`config.mk`:
```
export PLATFORM = ihp-sg13g2
export DESIGN_NAME = writeback_queue
export DESIGN_NICKNAME = d
export VERILOG_FILES = /design/src/rtl/wb_pkg.sv /design/src/rtl/wb_fifo2in.sv /design/src/rtl/writeback_queue.sv
export SDC_FILE = /design/constraint.sdc
export NUM_CORES = 1
export LEC_CHECK = 0
export CORE_MARGIN = 25
export CORE_UTILIZATION = 57
export DETAILED_ROUTE_END_ITERATION = 12
export DONT_BUFFER_PORTS = 1
export PLACE_DENSITY_LB_ADDON = 0.15
export SYNTH_ARGS = -nofsm -noshare
export SYNTH_HDL_FRONTEND = slang
export SYNTH_SLANG_ARGS = --single-unit
```
`constraint.sdc`:
```
create_clock -name clk -period 1.3 [get_ports clk]
set_input_delay 0.26 -clock clk [delete_from_list [all_inputs] [get_ports clk]]
set_output_delay 0.26 -clock clk [all_outputs]
set_load 0.01 [all_outputs]
```
`src/rtl/wb_pkg.sv`:
```
// Shared widths and entry type for the writeback queue.
// Imported by wb_fifo2in and writeback_queue.
package wb_pkg;

  localparam int DEF_DATA_W = 32;
  localparam int DEF_ADDR_W = 4;
  localparam int NUM_REGS   = 1 << DEF_ADDR_W;

  typedef struct packed {
    logic [DEF_ADDR_W-1:0] dest;
    logic [DEF_DATA_W-1:0] data;
  } wb_entry_t;

endpackage

```
`src/rtl/wb_fifo2in.sv`:
```
// In-order FIFO, two ordered write ports (0 before 1), one read port.
// Ports: clk/rst_n/i_flush, i_we*/i_dest*/i_data*, i_re, head, count, entries.
module wb_fifo2in
  import wb_pkg::*;
#(
  parameter int ADDR_W = DEF_ADDR_W,
  parameter int DATA_W = DEF_DATA_W,
  parameter int DEPTH  = 4
) (
  input  logic                           clk,
  input  logic                           rst_n,
  input  logic                           i_flush,
  input  logic                           i_we0,
  input  logic [ADDR_W-1:0]              i_dest0,
  input  logic [DATA_W-1:0]              i_data0,
  input  logic                           i_we1,
  input  logic [ADDR_W-1:0]              i_dest1,
  input  logic [DATA_W-1:0]              i_data1,
  input  logic                           i_re,
  output logic [ADDR_W-1:0]              o_dest,
  output logic [DATA_W-1:0]              o_data,
  output logic [$clog2(DEPTH):0]         o_count,
  output logic [DEPTH-1:0]               o_vld,
  output logic [DEPTH-1:0][ADDR_W-1:0]   o_ent_dest
);

  localparam int AW = $clog2(DEPTH);
  localparam int CW = AW + 1;

  logic [AW-1:0]                 r_wp;
  logic [AW-1:0]                 r_rp;
  logic [CW-1:0]                 r_count;
  logic [DEPTH-1:0]              r_vld;
  logic [DEPTH-1:0]              w_vld_n;
  logic [DEPTH-1:0][ADDR_W-1:0]  r_dest;
  logic [DEPTH-1:0][DATA_W-1:0]  r_data;
  logic [AW-1:0]                 w_wa1;

  // Port 1 lands behind port 0 when both write in one cycle.
  assign w_wa1 = i_we0 ? r_wp + AW'(1) : r_wp;

  // Pop clears before pushes set: a full FIFO may reuse the head slot.
  always_comb begin
    w_vld_n = r_vld;
    if (i_re)  w_vld_n[r_rp]  = 1'b0;
    if (i_we0) w_vld_n[r_wp]  = 1'b1;
    if (i_we1) w_vld_n[w_wa1] = 1'b1;
  end

  always_ff @(posedge clk or negedge rst_n) begin
    if (!rst_n) begin
      r_wp    <= '0;
      r_rp    <= '0;
      r_count <= '0;
      r_vld   <= '0;
    end else if (i_flush) begin
      r_wp    <= '0;
      r_rp    <= '0;
      r_count <= '0;
      r_vld   <= '0;
    end else begin
      r_wp    <= r_wp + AW'(i_we0) + AW'(i_we1);
      r_rp    <= r_rp + AW'(i_re);
      r_count <= r_count + CW'(i_we0)
               + CW'(i_we1) - CW'(i_re);
      r_vld   <= w_vld_n;
    end
  end

  always_ff @(posedge clk) begin
    if (i_we0) begin
      r_dest[r_wp] <= i_dest0;
      r_data[r_wp] <= i_data0;
    end
    if (i_we1) begin
      r_dest[w_wa1] <= i_dest1;
      r_data[w_wa1] <= i_data1;
    end
  end

  assign o_dest     = r_dest[r_rp];
  assign o_data     = r_data[r_rp];
  assign o_count    = r_count;
  assign o_vld      = r_vld;
  assign o_ent_dest = r_dest;

endmodule

```
`src/rtl/writeback_queue.sv`:
```
// Writeback queue: arbitrates ALU/load writes into a FIFO, drives one
// write per cycle (destination/DataReg/wr_en) plus a pending-write mask.
module writeback_queue
  import wb_pkg::*;
#(
  parameter int DATA_W = DEF_DATA_W,
  parameter int ADDR_W = DEF_ADDR_W,
  parameter int DEPTH  = 4
) (
  input  logic                     clk,
  input  logic                     rst_n,
  input  logic                     flush,
  input  logic                     alu_valid,
  input  logic [ADDR_W-1:0]        alu_dest,
  input  logic [DATA_W-1:0]        alu_data,
  output logic                     alu_ready,
  input  logic                     mem_valid,
  input  logic [ADDR_W-1:0]        mem_dest,
  input  logic [DATA_W-1:0]        mem_data,
  output logic                     mem_ready,
  output logic [ADDR_W-1:0]        destination,
  output logic [DATA_W-1:0]        DataReg,
  output logic                     wr_en,
  output logic [(1<<ADDR_W)-1:0]   pending_mask,
  output logic [$clog2(DEPTH):0]   count
);

  localparam int CW   = $clog2(DEPTH) + 1;
  localparam int NREG = 1 << ADDR_W;

  logic [CW-1:0]                w_count;
  logic [CW:0]                  w_free;
  logic                         w_pop;
  logic                         w_conflict;
  logic                         w_mem_acc;
  logic                         w_alu_acc;
  logic [ADDR_W-1:0]            w_head_dest;
  logic [DATA_W-1:0]            w_head_data;
  logic [DEPTH-1:0]             w_vld;
  logic [DEPTH-1:0][ADDR_W-1:0] w_ent_dest;
  logic [NREG-1:0]              w_mask;
  logic                         r_rr;
  logic                         r_wr_en;
  logic [ADDR_W-1:0]            r_dest;
  logic [DATA_W-1:0]            r_data;

  assign w_pop = (w_count != '0) && !flush;

  // Slots available this edge, including the one freed by the pop.
  assign w_free = (CW+1)'(DEPTH) - {1'b0, w_count}
                + (CW+1)'(w_count != '0);

  assign w_conflict = (w_free == (CW+1)'(1))
                    && alu_valid && mem_valid;

  // r_rr = 0 favours mem, 1 favours alu on a single-slot conflict.
  assign mem_ready = !flush && (w_free != '0)
                   && !(w_conflict && r_rr);
  assign alu_ready = !flush && (w_free != '0)
                   && !(w_conflict && !r_rr);

  assign w_mem_acc = mem_valid && mem_ready;
  assign w_alu_acc = alu_valid && alu_ready;

  wb_fifo2in #(
    .ADDR_W (ADDR_W),
    .DATA_W (DATA_W),
    .DEPTH  (DEPTH)
  ) u_fifo (
    .clk        (clk),
    .rst_n      (rst_n),
    .i_flush    (flush),
    .i_we0      (w_mem_acc),
    .i_dest0    (mem_dest),
    .i_data0    (mem_data),
    .i_we1      (w_alu_acc),
    .i_dest1    (alu_dest),
    .i_data1    (alu_data),
    .i_re       (w_pop),
    .o_dest     (w_head_dest),
    .o_data     (w_head_data),
    .o_count    (w_count),
    .o_vld      (w_vld),
    .o_ent_dest (w_ent_dest)
  );

  always_ff @(posedge clk or negedge rst_n) begin
    if (!rst_n) begin
      r_rr    <= 1'b0;
      r_wr_en <= 1'b0;
      r_dest  <= '0;
      r_data  <= '0;
    end else begin
      if (w_conflict && !flush) r_rr <= !r_rr;
      r_wr_en <= w_pop;
      if (w_pop) begin
        r_dest <= w_head_dest;
        r_data <= w_head_data;
      end
    end
  end

  always_comb begin
    w_mask = '0;
    for (int i = 0; i < DEPTH; i++)
      if (w_vld[i]) w_mask[w_ent_dest[i]] = 1'b1;
    if (r_wr_en) w_mask[r_dest] = 1'b1;
  end

  assign destination  = r_dest;
  assign DataReg      = r_data;
  assign wr_en        = r_wr_en;
  assign pending_mask = w_mask;
  assign count        = w_count;

endmodule

```
`ihp-sg13g2_excerpts/config.mk`:
```
# Some lines of ihp-sg13g2/config.mk
# A value set with ?= is a default, which the design's own settings replace.
export DONT_USE_CELLS += \
sg13g2_lgcp_1 \
sg13g2_sighold \
sg13g2_slgcp_1 \
sg13g2_dfrbp_2
export IO_PLACER_V ?= Metal2
export IO_PLACER_H ?= Metal3
export MIN_ROUTING_LAYER    ?= Metal2
export MAX_ROUTING_LAYER    ?= Metal5
```
`ihp-sg13g2_excerpts/tech.lef`:
```
# Some lines of ihp-sg13g2/lef/sg13g2_tech.lef
LAYER Metal1
  TYPE ROUTING ;
  DIRECTION HORIZONTAL ;
  PITCH 0.42 ;
  WIDTH 0.16 ;
END Metal1
LAYER Metal2
  TYPE ROUTING ;
  DIRECTION VERTICAL ;
  PITCH 0.48 ;
  WIDTH 0.20 ;
END Metal2
LAYER Metal3
  TYPE ROUTING ;
  DIRECTION HORIZONTAL ;
  PITCH 0.42 ;
  WIDTH 0.20 ;
END Metal3
LAYER Metal4
  TYPE ROUTING ;
  DIRECTION VERTICAL ;
  PITCH 0.48 ;
  WIDTH 0.20 ;
END Metal4
LAYER Metal5
  TYPE ROUTING ;
  DIRECTION HORIZONTAL ;
  PITCH 0.42 ;
  WIDTH 0.20 ;
END Metal5
# Some lines of ihp-sg13g2/lef/sg13g2_stdcell.lef
SITE CoreSite
  CLASS CORE ;
  SIZE 0.48 BY 3.78 ;
END CoreSite
```
`ihp-sg13g2_excerpts/setRC.tcl`:
```
# Some lines of ihp-sg13g2/setRC.tcl
# Resistance in kohm and capacitance in pF, per um of wire. Final timing uses extracted values instead.
set_layer_rc -layer Metal2 -resistance 2.53519E-03 -capacitance 1.69121E-04
set_layer_rc -layer Metal3 -resistance 1.54329E-03 -capacitance 1.82832E-04
set_layer_rc -layer Metal4 -resistance 6.31424E-04 -capacitance 1.66454E-04
set_layer_rc -layer Metal5 -resistance 6.84051E-04 -capacitance 8.57431E-05
set_wire_rc -signal -resistance 2.07259E-03 -capacitance 1.73072E-04
set_wire_rc -clock -resistance 2.48603E-03 -capacitance 1.44812E-04
```
`ihp-sg13g2_excerpts/cells.lib`:
```
/* Excerpt of the cell library that the flow read, with its values unchanged. It holds, for a
   selection of cell families, the type with the most instances after synthesis of run 1. Some cells
   of the worst setup path after synthesis of run 1 are included. Delay tables are given for some
   arcs of that path, cut to the rows and columns near its slews and loads. Where several tables fit
   an arc's edges, the slowest sets its delay; tables that set no delay on this path are left out.
   Further tables are examples, with their first few index points only. Other cells, attributes and
   tables are omitted. */
/* ihp-sg13g2/lib/sg13g2_stdcell_typ_1p20V_25C.lib */
library (sg13g2_stdcell_typ_1p20V_25C) {
  delay_model : table_lookup;
  capacitive_load_unit (1,pf);
  leakage_power_unit : "1pW";
  time_unit : "1ns";
  voltage_unit : "1V";
  nom_temperature : 25;
  nom_voltage : 1.2;
  operating_conditions (sg13g2_stdcell_typ_1p20V_25C) {
    process : 1;
    temperature : 25;
    voltage : 1.2;
  }
  power_lut_template (POWER_7x7ds1) {
    variable_1 : input_transition_time;
    variable_2 : total_output_net_capacitance;
  }
  lu_table_template (TIMING_DELAY_7x7ds1) {
    variable_1 : input_net_transition;
    variable_2 : total_output_net_capacitance;
  }
  power_lut_template (passive_POWER_7x1ds1) {
    variable_1 : input_transition_time;
  }
  cell (sg13g2_a21o_1) {
    area : 12.7008;
    pin (X) {
      direction : "output";
      function : "((A1*A2)+B1)";
      max_capacitance : 0.3;
      timing () {
        related_pin : "A2";
        timing_sense : positive_unate;
        timing_type : combinational;
        when : "!B1";
        cell_rise (TIMING_DELAY_7x7ds1) {
          index_1 ("0.0186, 0.0966");
          index_2 ("0.001, 0.0234, 0.039");
          values ( \
            "0.0846909, 0.155278, 0.199183", \
            "0.117911, 0.188922, 0.232824" \
          );
        }
      }
    }
    pin (A1) {
      direction : "input";
      capacitance : 0.00271758;
      rise_capacitance : 0.00270998;
      fall_capacitance : 0.00272519;
    }
    pin (A2) {
      direction : "input";
      capacitance : 0.00280734;
      rise_capacitance : 0.00285139;
      fall_capacitance : 0.00276328;
    }
    pin (B1) {
      direction : "input";
      capacitance : 0.00263163;
      rise_capacitance : 0.00269596;
      fall_capacitance : 0.00256731;
    }
  }
  cell (sg13g2_a22oi_1) {
    area : 10.8486;
    cell_leakage_power : 138.865;
    pin (Y) {
      direction : "output";
      function : "!((A1*A2)+(B1*B2))";
      max_capacitance : 0.3;
    }
    pin (A1) {
      direction : "input";
      capacitance : 0.00310361;
      rise_capacitance : 0.00308057;
      fall_capacitance : 0.00312665;
    }
    pin (A2) {
      direction : "input";
      capacitance : 0.00309569;
      rise_capacitance : 0.00314706;
      fall_capacitance : 0.00304433;
    }
    pin (B1) {
      direction : "input";
      capacitance : 0.00303787;
      rise_capacitance : 0.00317505;
      fall_capacitance : 0.0029007;
    }
    pin (B2) {
      direction : "input";
      capacitance : 0.00301539;
      rise_capacitance : 0.00307879;
      fall_capacitance : 0.002952;
    }
  }
  cell (sg13g2_and2_2) {
    area : 10.8864;
    pin (X) {
      direction : "output";
      function : "(A*B)";
      max_capacitance : 0.6;
      timing () {
        related_pin : "B";
        timing_sense : positive_unate;
        timing_type : combinational;
        cell_fall (TIMING_DELAY_7x7ds1) {
          index_1 ("0.0186, 0.0966");
          index_2 ("0.001, 0.0468");
          values ( \
            "0.074497, 0.139171", \
            "0.114146, 0.179688" \
          );
        }
      }
    }
    pin (A) {
      direction : "input";
      capacitance : 0.00253864;
      rise_capacitance : 0.00254264;
      fall_capacitance : 0.00253463;
    }
    pin (B) {
      direction : "input";
      capacitance : 0.00255322;
      rise_capacitance : 0.00261141;
      fall_capacitance : 0.00249503;
    }
  }
  cell (sg13g2_buf_8) {
    area : 23.5872;
    pin (X) {
      direction : "output";
      function : "A";
      max_capacitance : 2.4;
      timing () {
        related_pin : "A";
        timing_sense : positive_unate;
        timing_type : combinational;
        cell_rise (TIMING_DELAY_7x7ds1) {
          index_1 ("0.0186, 0.0966, 0.174");
          index_2 ("0.001, 0.1872");
          values ( \
            "0.0558704, 0.128711", \
            "0.0936785, 0.167695", \
            "0.118276, 0.194256" \
          );
        }
      }
    }
    pin (A) {
      direction : "input";
      capacitance : 0.00856578;
      rise_capacitance : 0.00870885;
      fall_capacitance : 0.00842272;
    }
  }
  cell (sg13g2_dfrbpq_1) {
    area : 48.9888;
    cell_leakage_power : 510.516;
    pin (Q) {
      direction : "output";
      function : "IQ";
      max_capacitance : 0.3;
    }
    pin (CLK) {
      direction : "input";
      capacitance : 0.00276968;
      rise_capacitance : 0.00296935;
      fall_capacitance : 0.00253673;
      internal_power () {
        rise_power (passive_POWER_7x1ds1) {
          index_1 ("0.0186, 0.0966, 0.174");
          values ( \
            "0.0110468, 0.0106605, 0.0106869" \
          );
        }
      }
    }
    pin (D) {
      direction : "input";
      capacitance : 0.00141962;
      rise_capacitance : 0.00140953;
      fall_capacitance : 0.00142972;
    }
    pin (RESET_B) {
      direction : "input";
      capacitance : 0.00508666;
      rise_capacitance : 0.00509659;
      fall_capacitance : 0.00507838;
    }
    ff (IQ,IQN) {
      clear : "RESET_B'";
      clocked_on : "CLK";
      next_state : "D";
    }
  }
  cell (sg13g2_nor2b_1) {
    area : 9.072;
    pin (Y) {
      direction : "output";
      function : "!(A+!B_N)";
      max_capacitance : 0.3;
      timing () {
        related_pin : "B_N";
        timing_sense : positive_unate;
        timing_type : combinational;
        cell_rise (TIMING_DELAY_7x7ds1) {
          index_1 ("0.0186, 0.0966, 0.174");
          index_2 ("0.001, 0.0234");
          values ( \
            "0.0718906, 0.203199", \
            "0.105429, 0.236985", \
            "0.126989, 0.258726" \
          );
        }
      }
    }
    pin (A) {
      direction : "input";
      capacitance : 0.00292348;
      rise_capacitance : 0.00299738;
      fall_capacitance : 0.00284958;
    }
    pin (B_N) {
      direction : "input";
      capacitance : 0.00226593;
      rise_capacitance : 0.00229613;
      fall_capacitance : 0.00223574;
    }
  }
  cell (sg13g2_o21ai_1) {
    area : 9.072;
    cell_leakage_power : 126.64;
    pin (Y) {
      direction : "output";
      function : "!((A1+A2)*B1)";
      max_capacitance : 0.3;
      timing () {
        related_pin : "A2";
        timing_sense : negative_unate;
        timing_type : combinational;
        cell_fall (TIMING_DELAY_7x7ds1) {
          index_1 ("0.0186, 0.0966, 0.174");
          index_2 ("0.001, 0.0234");
          values ( \
            "0.0393224, 0.133673", \
            "0.0625656, 0.168741", \
            "0.0752713, 0.197652" \
          );
        }
      }
      internal_power () {
        related_pin : "B1";
        rise_power (POWER_7x7ds1) {
          index_1 ("0.0186, 0.0966");
          index_2 ("0.001, 0.0234");
          values ( \
            "0.00172614, 0.00224959", \
            "0.00156982, 0.00200902" \
          );
        }
      }
    }
    pin (A1) {
      direction : "input";
      capacitance : 0.00337155;
      rise_capacitance : 0.00346418;
      fall_capacitance : 0.00327892;
    }
    pin (A2) {
      direction : "input";
      capacitance : 0.0033406;
      rise_capacitance : 0.00352754;
      fall_capacitance : 0.00315366;
    }
    pin (B1) {
      direction : "input";
      capacitance : 0.00320963;
      rise_capacitance : 0.00329962;
      fall_capacitance : 0.00311964;
    }
  }
}
```
Cells and area after synthesis of run 1, for the excerpt's cell types.
Instances and area: dfrbpq_1 (count 193, area 9454.8 µm²); o21ai_1 (count 152, area 1378.9 µm²); a22oi_1 (count 99, area 1074.0 µm²); a21o_1 (count 75, area 952.6 µm²); nor2b_1 (count 28, area 254.0 µm²); buf_8 (count 13, area 306.6 µm²); and2_2 (count 1, area 10.9 µm²); types not in the excerpt (24) (count 416, area 5102.1 µm²); total (count 977, area 18534.0 µm²).

Slew, load and delay along the worst setup path after synthesis of run 1. OpenSTA, ideal clock, no wires.

Path type: input to register. Arrival at the input port: 0.2600 ns.

Arcs: buf_8 (pins A -> X, transitions rise -> rise, slew at the input 0.0000 ns, load 0.0274 pF, cell delay 0.0571 ns); nor2b_1 (pins B_N -> Y, transitions rise -> rise, slew at the input 0.0263 ns, load 0.0086 pF, cell delay 0.1200 ns); o21ai_1 (pins A2 -> Y, transitions rise -> fall, slew at the input 0.0954 ns, load 0.0036 pF, cell delay 0.0742 ns); buf_4 (pins A -> X, transitions fall -> fall, slew at the input 0.0488 ns, load 0.0270 pF, cell delay 0.0951 ns); and2_2 (pins B -> X, transitions fall -> fall, slew at the input 0.0362 ns, load 0.0115 pF, cell delay 0.0984 ns); a221oi_1 (pins B2 -> Y, transitions fall -> rise, slew at the input 0.0340 ns, load 0.0039 pF, cell delay 0.1386 ns); buf_4 (pins A -> X, transitions rise -> rise, slew at the input 0.1183 ns, load 0.0461 pF, cell delay 0.1586 ns); buf_8 (pins A -> X, transitions rise -> rise, slew at the input 0.0648 ns, load 0.0285 pF, cell delay 0.0891 ns); a21o_1 (pins A2 -> X, transitions rise -> rise, slew at the input 0.0297 ns, load 0.0014 pF, cell delay 0.0907 ns).

Data arrival time: 1.1818 ns. Data required time: 1.1828 ns. Path slack: 0.0010 ns.

==> qor.csv, run 1 <==
stage;metric;value;unit
status;status;finished with violations;
status;violations;hold timing, fanout limit, setup timing;
placed_design;dp_hpwl;32.76;mm
drt;wl_per_cell;34.25;µm
layout;seq_area;9500;µm²
power;switchingPower;4.829;mW
die;rows;47;
power;clkPwrFrac;24.8;%
placed_design;gp_congestion;0.5368;
drt;first_pass_iters;4;
clock_tree;clk_latency;0.38;ns
timing;max_slew_margin;88.86;%
layout;instances_no_fill;1302;
timing;drv_fanout;1;
timing;setup_viol;115;
timing;worst_pin_slew;0.2793;ns
power;p_per_area;933.0;nW/µm²
layout;multi_input_area;8041;µm²
global_route;track_usage;10.90;%
setup_path;crit_path_end_kind;flop;
synth;synthCells;977;
clock_tree;cts_max_path_buffers;3;
setup_path;crit_fanout;6;
die;coreArea;31890;µm²
global_route;metal3_usage;18.30;%
global_route;antenna_found_initial;0;
timing;whs;-0.009520;ns
setup_path;required;1.53;ns
synth;synth_xor_xnor_area_share;0.4699;%
layout;mostFrequentLayoutCells;dfrbpq_1 (168), o21ai_1 (152), tiehi (144), a22oi_1 (99), nand3_1 (90);
setup_path;arrival;1.62;ns
clock_tree;numCtsBuffers;49;
synth;yosysWarnings;1;
flow_run;cap_violations;0;
clock_tree;cts.clk_slew.worst_paths;0.03;ns
clock_tree;clkSinkCount;193;
global_route;use_metal4;0.2590;%
layout;final_common_cell;dfrbpq_1;
placed_design;place_inst;1188;
clock_tree;h-tree-depth;5;
power;switching_share;21.74;%
synth;synth.mux.area_fraction;11.12;%
global_route;grt_pass1_wl;65.54;mm
drt;drt-initial-drc-count;570;
placed_design;portBuffers;0;
global_route;grt_pass1_vias;8862;
timing;drv_slew;0;
global_route;overflow;0;
drt;drt-total-wl;44.60;mm
synth;syn_area_per_cell;18.97;µm²
synth;synthesis.area;18540;µm²
layout;fin_nets;1380;
power;leakagePower;717.7;nW
timing;finalCritPeriodShare;106.8;%
layout;drive_gt1_share;19.43;%
power;intPower;17.39;mW
layout;syn_to_final_growth;28.45;%
power;vdd_drop_max;0.01750;V
die;initial_core_util;58.12;%
layout;diodes;0;
drt;drc;0;
power;power_frac_seq;57.3;%
global_route;grt_use_metal2;25.83;%
worst_hold_path;hold_class;input port to async pin;
timing;finalHoldViolCount;14;
die;tap_cells;0;
drt;ant_nets;0;
timing;period_minus_slack;1.388;ns
timing;skew;0.005654;ns
clock_tree;cts_root_buf;buf_8;
die;die_w;230.3;µm
setup_path;crit_type;flop to flop;
synth;ys_types;31;
layout;final_core_util;74.66;%
global_route;grt_max_degree;48;
die;dieArea;53060;µm²
global_route;grt_busiest_layer;Metal2;
synth;yosys.area_share.simple;11.58;%
layout;fillCellCount;1289;
clock_tree;cts_tree;built;
timing;rsz0062_at_grt;true;
synth;ys_ff_latch;193;
timing;fmax;720.3;MHz
setup_path;start_kind;flop;
power;p_comb_share;17.9;%
timing;setup_slack;-0.08828;ns
drt;vias;8881;
synth;synth_compound_area_share;19.40;%
die;die_h;230.3;µm
drt;viasPerCell;6.821;
synth;synth_comb_area_leader;compound AO/OA/AOI/OAI gates;
die;ios;135;
synth;ys_seq_area_share;51.01;%
[cells in the mapped netlist (all sizes together)]
cell type  count  area share (%)
a22oi         99             5.8
nor4           1           0.059
mux2          38             3.7
and2          12            0.60
mux4          36             7.4
o21ai        152             7.4
nand4         14            0.82
nor2          20            0.78
xnor2          5            0.39
or2            2           0.098
nand2b         4            0.20
buf          107             6.2
and3           6            0.41
nand2         61             2.4
nor2b         29             1.4
inv            6            0.18
tiehi          1           0.039
a21o          75             5.1
nand3b         2            0.14
dfrbpq       193              51
a21oi         13            0.64
a221oi         5            0.39
xor2           1           0.078
nor3           5            0.24
nand3         90             4.4
[kinds of logic after synthesis]
| logic type | Yosys count |
|---|---|
| simple gates | 246 |
| buf+inv | 113 |
| other cells | 1 |
| mux | 74 |
| flops | 193 |
| xor+xnor | 6 |
| compound gates | 344 |
[routing by layer]
layer / vias up / wire length [µm]
Metal5: - / 16
Metal4: 8 / 1837
Metal3: 300 / 20510
Metal2: 4243 / 22230
Metal1: 4330 / -
[metrics by stage]
stage	worst slack (ns)	power (mW)	instance area, µm²	hold slack (ns)	TNS, ns
after detailed placement	-0.1017	16.21	20680	0.3013	-2.500
after global routing	-0.1718	23.00	23810	0.0001549	-13.71
after floorplan	0.0009956	14.90	19580	0.2858	0
final	-0.08828	22.22	23810	-0.009520	-3.328
after global placement	-0.06854	16.07	20680	0.2978	-1.451
after CTS	-0.07972	21.92	22710	0.0001840	-0.7055
[critical path: stages (launching register included)]
cell and delay, ns:
dfrbpq_2 0.19, nand2b_1 0.11, o21ai_1 0.11, buf_2 0.13, xnor2_1 0.16, nand3_1 0.15
buf_2 0.12, buf_8 0.09, buf_8 0.08, o21ai_1 0.11
[timing repair]
| action | in CTS | in global routing |
|---|---|---|
| hold endpoints to repair | 22 | 7 |
| resized for setup | 66 | 86 |
| pin swaps | 25 | 144 |
| setup buffers | 14 | 32 |
| setup endpoints to repair | 76 | 159 |
| hold buffers | 11 | 7 |
[power by group through the flow]
stage          Combinational (mW)  Sequential, mW  Clock, mW
2_1_floorplan                2.73            12.2          0
3_3_place_gp                 3.39            12.7          0
3_5_place_dp                 3.47            12.7          0
4_1_cts                      3.65            12.7       5.52
5_1_grt                      4.30            12.9       5.77
6_report                     3.98            12.7       5.52
[state kept, by name, summed over array words and instances (netlist names)]
name,flops
u_fifo.r_data,128
DataReg,32
u_fifo.o_ent_dest,16
destination,4
u_fifo.o_vld,4
u_fifo.o_count,3
u_fifo.r_rp,2
u_fifo.r_wp,2
r_rr,1
wr_en,1
[path summary, 6_finish.rpt]
path | from | endpoint | slack, ns | cells after the start
hold / removal | rst_n | DataReg[1] | -0.01 | 0
max in group asynchronous | rst_n | destination[2] | 0.85 | 1
setup reg to reg | u_fifo.o_count[1] | u_fifo.r_data[103] | -0.09 | 9
hold reg to reg | u_fifo.r_data[4] | u_fifo.r_data[4] | 0.31 | 1
setup / recovery | u_fifo.o_count[1] | u_fifo.r_data[103] | -0.09 | 9
min in group clk | mem_data[31] | u_fifo.r_data[127] | 0.02 | 2
[cell type report]
cell class / count / area share, %
inverters: 6 / 0.1372
flip-flops and latches: 193 / 39.90
clock inverters: 1 / 0.02286
tie cells: 144 / 4.389
clock buffers: 49 / 6.317
repair buffers: 239 / 15.47
multi-input cells: 670 / 33.77
(Power assumes the default switching activity.)
==> run 2, diff against run 1 <==
- CORE_UTILIZATION: 57 -> 60
- RECOVER_POWER: default -> 25
- clock period: 1.3 -> 1.5 ns (I/O delays scaled with it)
==> run 2 against run 1 <==
The run ends with fanout limit unresolved. Via count shrank 5.3%. Critical path depth shrank 5. Clock skew shrank 0.0012 ns. Final cell count shrank 7.4%. First-iteration DRC count shrank 10%. Global-route usage shrank 0.20 points. Design area shrank 10%. Setup slack gained 0.18 ns. Combinational power shrank 27%. Non-clock buffer count shrank 96. Sequential power shrank 13%. Register-to-register slack gained 0.19 ns. Largest power group unchanged.
==> qor.csv, run 2 (synthesis results as in run 1) <==
stage;metric;value;unit;change
setup_path;critPathMaxStageDelay;0.22;ns;+0.03 ns
clock_tree;numCtsBuffers;49;;unchanged
die;tap_cells;0;;unchanged
die;ios;135;;unchanged
setup_path;rrSetupSlack;0.10;ns;+0.19 ns
setup_path;r2r_start;u_fifo.o_count[2];;
setup_path;crit_path_end_kind;output port;;
layout;diodes;0;;unchanged
die;die_h;225.8;µm;-2.0%
setup_path;critPathSlowestCell;dfrbpq_1;;
status;status;finished with violations;;
die;initial_core_util;60.85;%;+2.7 points
setup_path;start_kind;flop;;
power;vdd_drop_max;0.007882;V;-55%
global_route;grt_max_degree;50;;+4.2%
flow_run;cap_violations;0;;unchanged
placed_design;dp_slack;-0.02469;ns;+0.07700 ns
clock_tree;cts_tree;built;;
layout;syn_to_final_growth;15.48;%;
die;dieArea;50970;µm²;-3.9%
layout;mostFrequentLayoutCells;dfrbpq_1 (187), o21ai_1 (152), tiehi (144), a22oi_1 (99), nand3_1 (90);;
drt;drt-initial-drc-count;513;;-10%
timing;drv_fanout;1;;unchanged
setup_path;path_depth;4;;-5
timing;setup_slack;0.09038;ns;+0.1787 ns
layout;fin_nets;1284;;-7.0%
timing;fmax;709.4;MHz;
setup_path;required;1.20;ns;-0.33 ns
drt;drc;0;;unchanged
power;switching_share;21.58;%;-0.16 points
layout;largest_register_ffs;128;;unchanged
setup_path;rr_worst_depth;7;;-2
placed_design;place_inst;1145;;-3.6%
power;p_comb_share;15.6;%;-2.3 points
global_route;track_usage;10.70;%;-0.20 points
global_route;antenna_found_initial;0;;unchanged
power;power_frac_seq;59.0;%;+1.7 points
die;rows;46;;-2.1%
global_route;grt_pass1_vias;8635;;-2.6%
layout;final_common_cell;dfrbpq_1;;
drt;ant_nets;0;;unchanged
timing;drv_slew;0;;unchanged
timing;whs;0.03620;ns;+0.04572 ns
placed_design;dp_hpwl;31.39;mm;-4.2%
worst_hold_path;hold_class;input port to async pin;;
setup_path;arrival;1.11;ns;-0.51 ns
setup_path;cp_top_family;simple AND/OR/NAND/NOR gates;;
placed_design;portBuffers;0;;unchanged
die;die_w;225.8;µm;-2.0%
timing;finalHoldViolCount;0;;-14
setup_path;crit_type;flop to output port;;
timing;skew;0.004454;ns;-0.001199 ns
layout;drive_gt1_share;11.69;%;-7.7 points
drt;wl_per_cell;34.97;µm;+2.1%
clock_tree;clkSinkCount;193;;unchanged
setup_path;reg2reg_to;u_fifo.r_data[26];;
power;p_per_area;870.0;nW/µm²;-6.7%
status;violations;fanout limit;;
setup_path;crit_start;u_fifo.o_ent_dest[4];;
power;leakagePower;709.5;nW;-1.1%
layout;top_register;u_fifo.r_data;;
power;power.total;18.63;mW;-16%
drt;viasPerCell;6.973;;+2.2%
power;clkPwrFrac;25.4;%;+0.6 points
drt;first_pass_iters;4;;unchanged
layout;final_core_util;70.27;%;-4.4 points
clock_tree;cts_max_path_buffers;3;;unchanged
power;switchingPower;4.020;mW;-17%
drt;vias;8410;;-5.3%
timing;period_minus_slack;1.410;ns;
power;intPower;14.61;mW;-16%
clock_tree;h-tree-depth;5;;unchanged
global_route;overflow;0;;unchanged
timing;max_slew_margin;86.77;%;-2.1 points
setup_path;path_cells;buf_2, nor2_2, a22oi_1, nand3_1;;
clock_tree;cts.clk_slew.worst_paths;0.03;ns;about the same
setup_path;worst-path-buf-inv;1;;-3
setup_path;crit_path_end;pending_mask[6];;
timing;worst_pin_slew;0.3317;ns;+0.05241 ns
layout;instances_no_fill;1206;;-7.4%
clock_tree;cts_root_buf;buf_8;;
drt;drt-total-wl;42.17;mm;-5.4%
die;coreArea;30460;µm²;-4.5%
timing;setup_viol;0;;-100%
setup_path;crit_fanout;7;;+1
clock_tree;clk_latency;0.37;ns;about the same
placed_design;gp_congestion;0.5322;;-0.86%
global_route;grt_pass1_wl;62.56;mm;-4.5%
timing;finalCritPeriodShare;93.97;%;
-- run 2: cell count changes in the layout (fill, tap and decap cells not counted), sizes merged --
| cell | delta |
|---|---|
| buf | -79 |
| dlygate4sd3 | -17 |
-- run 2: repair_timing --
| item | CTS | global route |
|---|---|---|
| resized for setup | 5 | 29 |
| setup buffers | 0 | 9 |
| pin swaps | 2 | 6 |
| setup endpoints to repair | 8 | 92 |
| hold buffers | 1 | 0 |
| hold endpoints to repair | 11 | 0 |
-- run 2: final cells by class --
cell class | count | area, µm²
flip-flops and latches | 193 | 9466
fillers | 1387 | 9056
multi-input cells | 670 | 7965
clock buffers | 49 | 1504
repair buffers | 143 | 1390
tie cells | 144 | 1045
inverters | 6 | 32.66
clock inverters | 1 | 5.443
-- run 2: power groups by stage --
stage | Clock [mW] | Sequential (mW) | Combinational, mW
finish | 4.73 | 11.0 | 2.90
CTS | 4.75 | 11.0 | 2.81
detailed placement | 0 | 11.1 | 2.78
global route | 4.98 | 11.2 | 3.15
floorplan | 0 | 10.5 | 2.37
global placement | 0 | 11.0 | 2.70
-- run 2: how the worst min path moves through the flow --
stage / to / slack, ns / cells after the start
5_1_grt: u_fifo.r_data[125] / 0.03 / 2
6_report: destination[3] / 0.04 / 0
3_3_place_gp: u_fifo.r_data[23] / 0.30 / 1
4_1_cts: u_fifo.r_data[57] / 0.04 / 2
2_1_floorplan: r_rr / 0.29 / 1
3_5_place_dp: u_fifo.r_data[5] / 0.30 / 1
-- run 2: stage by stage --
| step | setup TNS, ns | instance area, µm² |
|---|---|---|
| after floorplan | 0 | 19580 |
| after global placement | 0 | 19690 |
| after detailed placement | -0.05196 | 19700 |
| after CTS | 0 | 21240 |
| after global routing | -0.1131 | 21410 |
| final | 0 | 21410 |
-- run 2: routing by layer --
metal	vias to the layer above	global-route usage [%]	routed length, µm
Metal2	3993	25.33	20810
Metal5	-	0	2
Metal3	282	17.91	19690
Metal4	2	0.3168	1671
Metal1	4133	-	-
==> run 3, diff against run 2 <==
- SETUP_SLACK_MARGIN: default -> 0.1
==> run 3 against run 2 <==
The run still ends with fanout limit unresolved. Sequential cell count unchanged. Register-to-register slack about the same. Design area up 1.8%.
==> qor.csv, run 3 (synthesis results as in run 1) <==
stage;metric;value;unit;change
status;status;finished with violations;;
status;violations;fanout limit;;
setup_path;path_cells;nor2b_1, buf_2, a221oi_1, nand3b_1, buf_8, buf_1, buf_1, a22oi_1, o21ai_1;;
layout;diodes;0;;unchanged
layout;fillCellCount;1375;;-0.87%
power;leakagePower;693.8;nW;-2.2%
clock_tree;clk_latency;0.37;ns;about the same
layout;fin_nets;1301;;+1.3%
clock_tree;numCtsBuffers;49;;unchanged
placed_design;gp_congestion;0.5322;;unchanged
worst_hold_path;hold_class;input port to async pin;;
timing;whs;0.03496;ns;-0.001241 ns
layout;largest_register_ffs;128;;unchanged
global_route;track_usage;10.74;%;+0.041 points
setup_path;crit_path_end_kind;flop;;
power;power.total;18.79;mW;+0.90%
die;ios;135;;unchanged
timing;period_minus_slack;1.391;ns;-0.01898 ns
global_route;grt_pass1_wl;62.78;mm;+0.35%
setup_path;critPathMaxStageDelay;0.23;ns;about the same
clock_tree;cts_max_path_buffers;3;;unchanged
clock_tree;cts_tree;built;;
timing;setup_slack;0.1094;ns;+0.01898 ns
placed_design;portBuffers;0;;unchanged
timing;drv_fanout;1;;unchanged
drt;drt-total-wl;42.55;mm;+0.88%
setup_path;crit_start;u_fifo.o_count[2];;
global_route;grt_pass1_vias;8660;;+0.29%
clock_tree;cts.clk_slew.worst_paths;0.03;ns;about the same
setup_path;start_kind;flop;;
drt;ant_nets;0;;unchanged
die;tap_cells;0;;unchanged
layout;final_core_util;71.54;%;+1.3 points
setup_path;critPathSlowestCell;a221oi_1;;
layout;syn_to_final_growth;17.56;%;
setup_path;crit_type;flop to flop;;
drt;drc;0;;unchanged
setup_path;r2r_start;u_fifo.o_count[2];;
setup_path;required;1.75;ns;+0.55 ns
setup_path;arrival;1.64;ns;+0.53 ns
drt;first_pass_iters;5;;+1
placed_design;dp_slack;-0.02469;ns;unchanged
power;vdd_drop_max;0.02062;V;+160%
die;dieArea;50970;µm²;unchanged
die;die_w;225.8;µm;unchanged
setup_path;crit_top_cell;buf_1;;
die;initial_core_util;60.85;%;unchanged
power;p_per_area;862.3;nW/µm²;-0.89%
drt;viasPerCell;6.987;;+0.19%
timing;setup_viol;0;;unchanged
timing;skew;0.005427;ns;+0.0009730 ns
die;die_h;225.8;µm;unchanged
flow_run;cap_violations;0;;unchanged
setup_path;crit_fanout;6;;-1
timing;rsz0062_at_grt;true;;
layout;top_register;u_fifo.r_data;;
timing;fmax;719.1;MHz;+1.4%
timing;worst_pin_slew;0.3248;ns;-0.006865 ns
global_route;antenna_found_initial;0;;unchanged
placed_design;dp_hpwl;31.39;mm;unchanged
timing;max_slew_margin;87.05;%;+0.27 points
timing;finalSetupTns;0;ns;unchanged
clock_tree;clkSinkCount;193;;unchanged
global_route;grt_max_degree;50;;unchanged
placed_design;place_inst;1145;;unchanged
layout;stdcell_area;21790;µm²;+1.8%
layout;instances_no_fill;1223;;+1.4%
drt;drt-initial-drc-count;603;;+18%
timing;finalCritPeriodShare;92.71;%;-1.3 points
die;rows;46;;unchanged
drt;wl_per_cell;34.79;µm;-0.52%
layout;mostFrequentLayoutCells;dfrbpq_1 (167), o21ai_1 (152), tiehi (144), a22oi_1 (99), nand3_1 (90);;
setup_path;rrSetupSlack;0.11;ns;about the same
drt;vias;8545;;+1.6%
clock_tree;h-tree-depth;5;;unchanged
timing;finalHoldViolCount;0;;unchanged
die;coreArea;30460;µm²;unchanged
global_route;overflow;0;;unchanged
timing;drv_slew;0;;unchanged
layout;drive_gt1_share;16.52;%;+4.8 points
clock_tree;cts_root_buf;buf_8;;
placed_design;dpl-instance-area;19700;µm²;unchanged
layout;final_common_cell;dfrbpq_1;;
[run 3: repair_timing]
action | 4_1_cts | 5_1_grt
pin swaps | 6 | 29
setup buffers | 8 | 18
endpoints found under the hold margin | 11 | 0
gates resized for setup | 29 | 85
hold buffers | 1 | 0
endpoints found under the setup margin | 70 | 169
[run 3: worst max-delay path, delay by kind of cell (launching register included)]
family,cells,cell delay [ns]
buffers and inverters,4,0.40
flip-flops,1,0.19
AND/OR/NAND/NOR,2,0.31
AO/OA/AOI/OAI,3,0.37
[run 3: final timing paths]
kind / to / cells past startpoint
hold / removal: destination[3] / 0
min in group clk: u_fifo.r_data[53] / 2
max in group asynchronous: DataReg[18] / 0
setup / recovery: u_fifo.o_ent_dest[13] / 9
hold reg to reg: r_rr / 1
setup reg to reg: u_fifo.o_ent_dest[13] / 9
[run 3: power breakdown]
part	internal, mW	switching, mW	total (mW)
combinational	1.62	1.40	3.02
sequential	9.95	1.09	11.0
clock	3.17	1.56	4.73
[run 3: layout make-up]
type	instances	area, µm²	area share (%)
clock inverters	1	5.443	0.02498
clock buffers	49	1504	6.902
flip-flops and latches	193	9502	43.60
tie cells	144	1045	4.796
repair buffers	160	1671	7.668
inverters	6	34.47	0.1582
multi-input cells	670	8031	36.85
[run 3: metal layers]
| metal | vias up | track usage [%] | routed length [µm] |
|---|---|---|---|
| Metal1 | 4159 | - | - |
| Metal2 | 4077 | 25.47 | 20990 |
| Metal3 | 307 | 17.95 | 19760 |
| Metal4 | 2 | 0.3168 | 1786 |
| Metal5 | - | 0 | 7 |
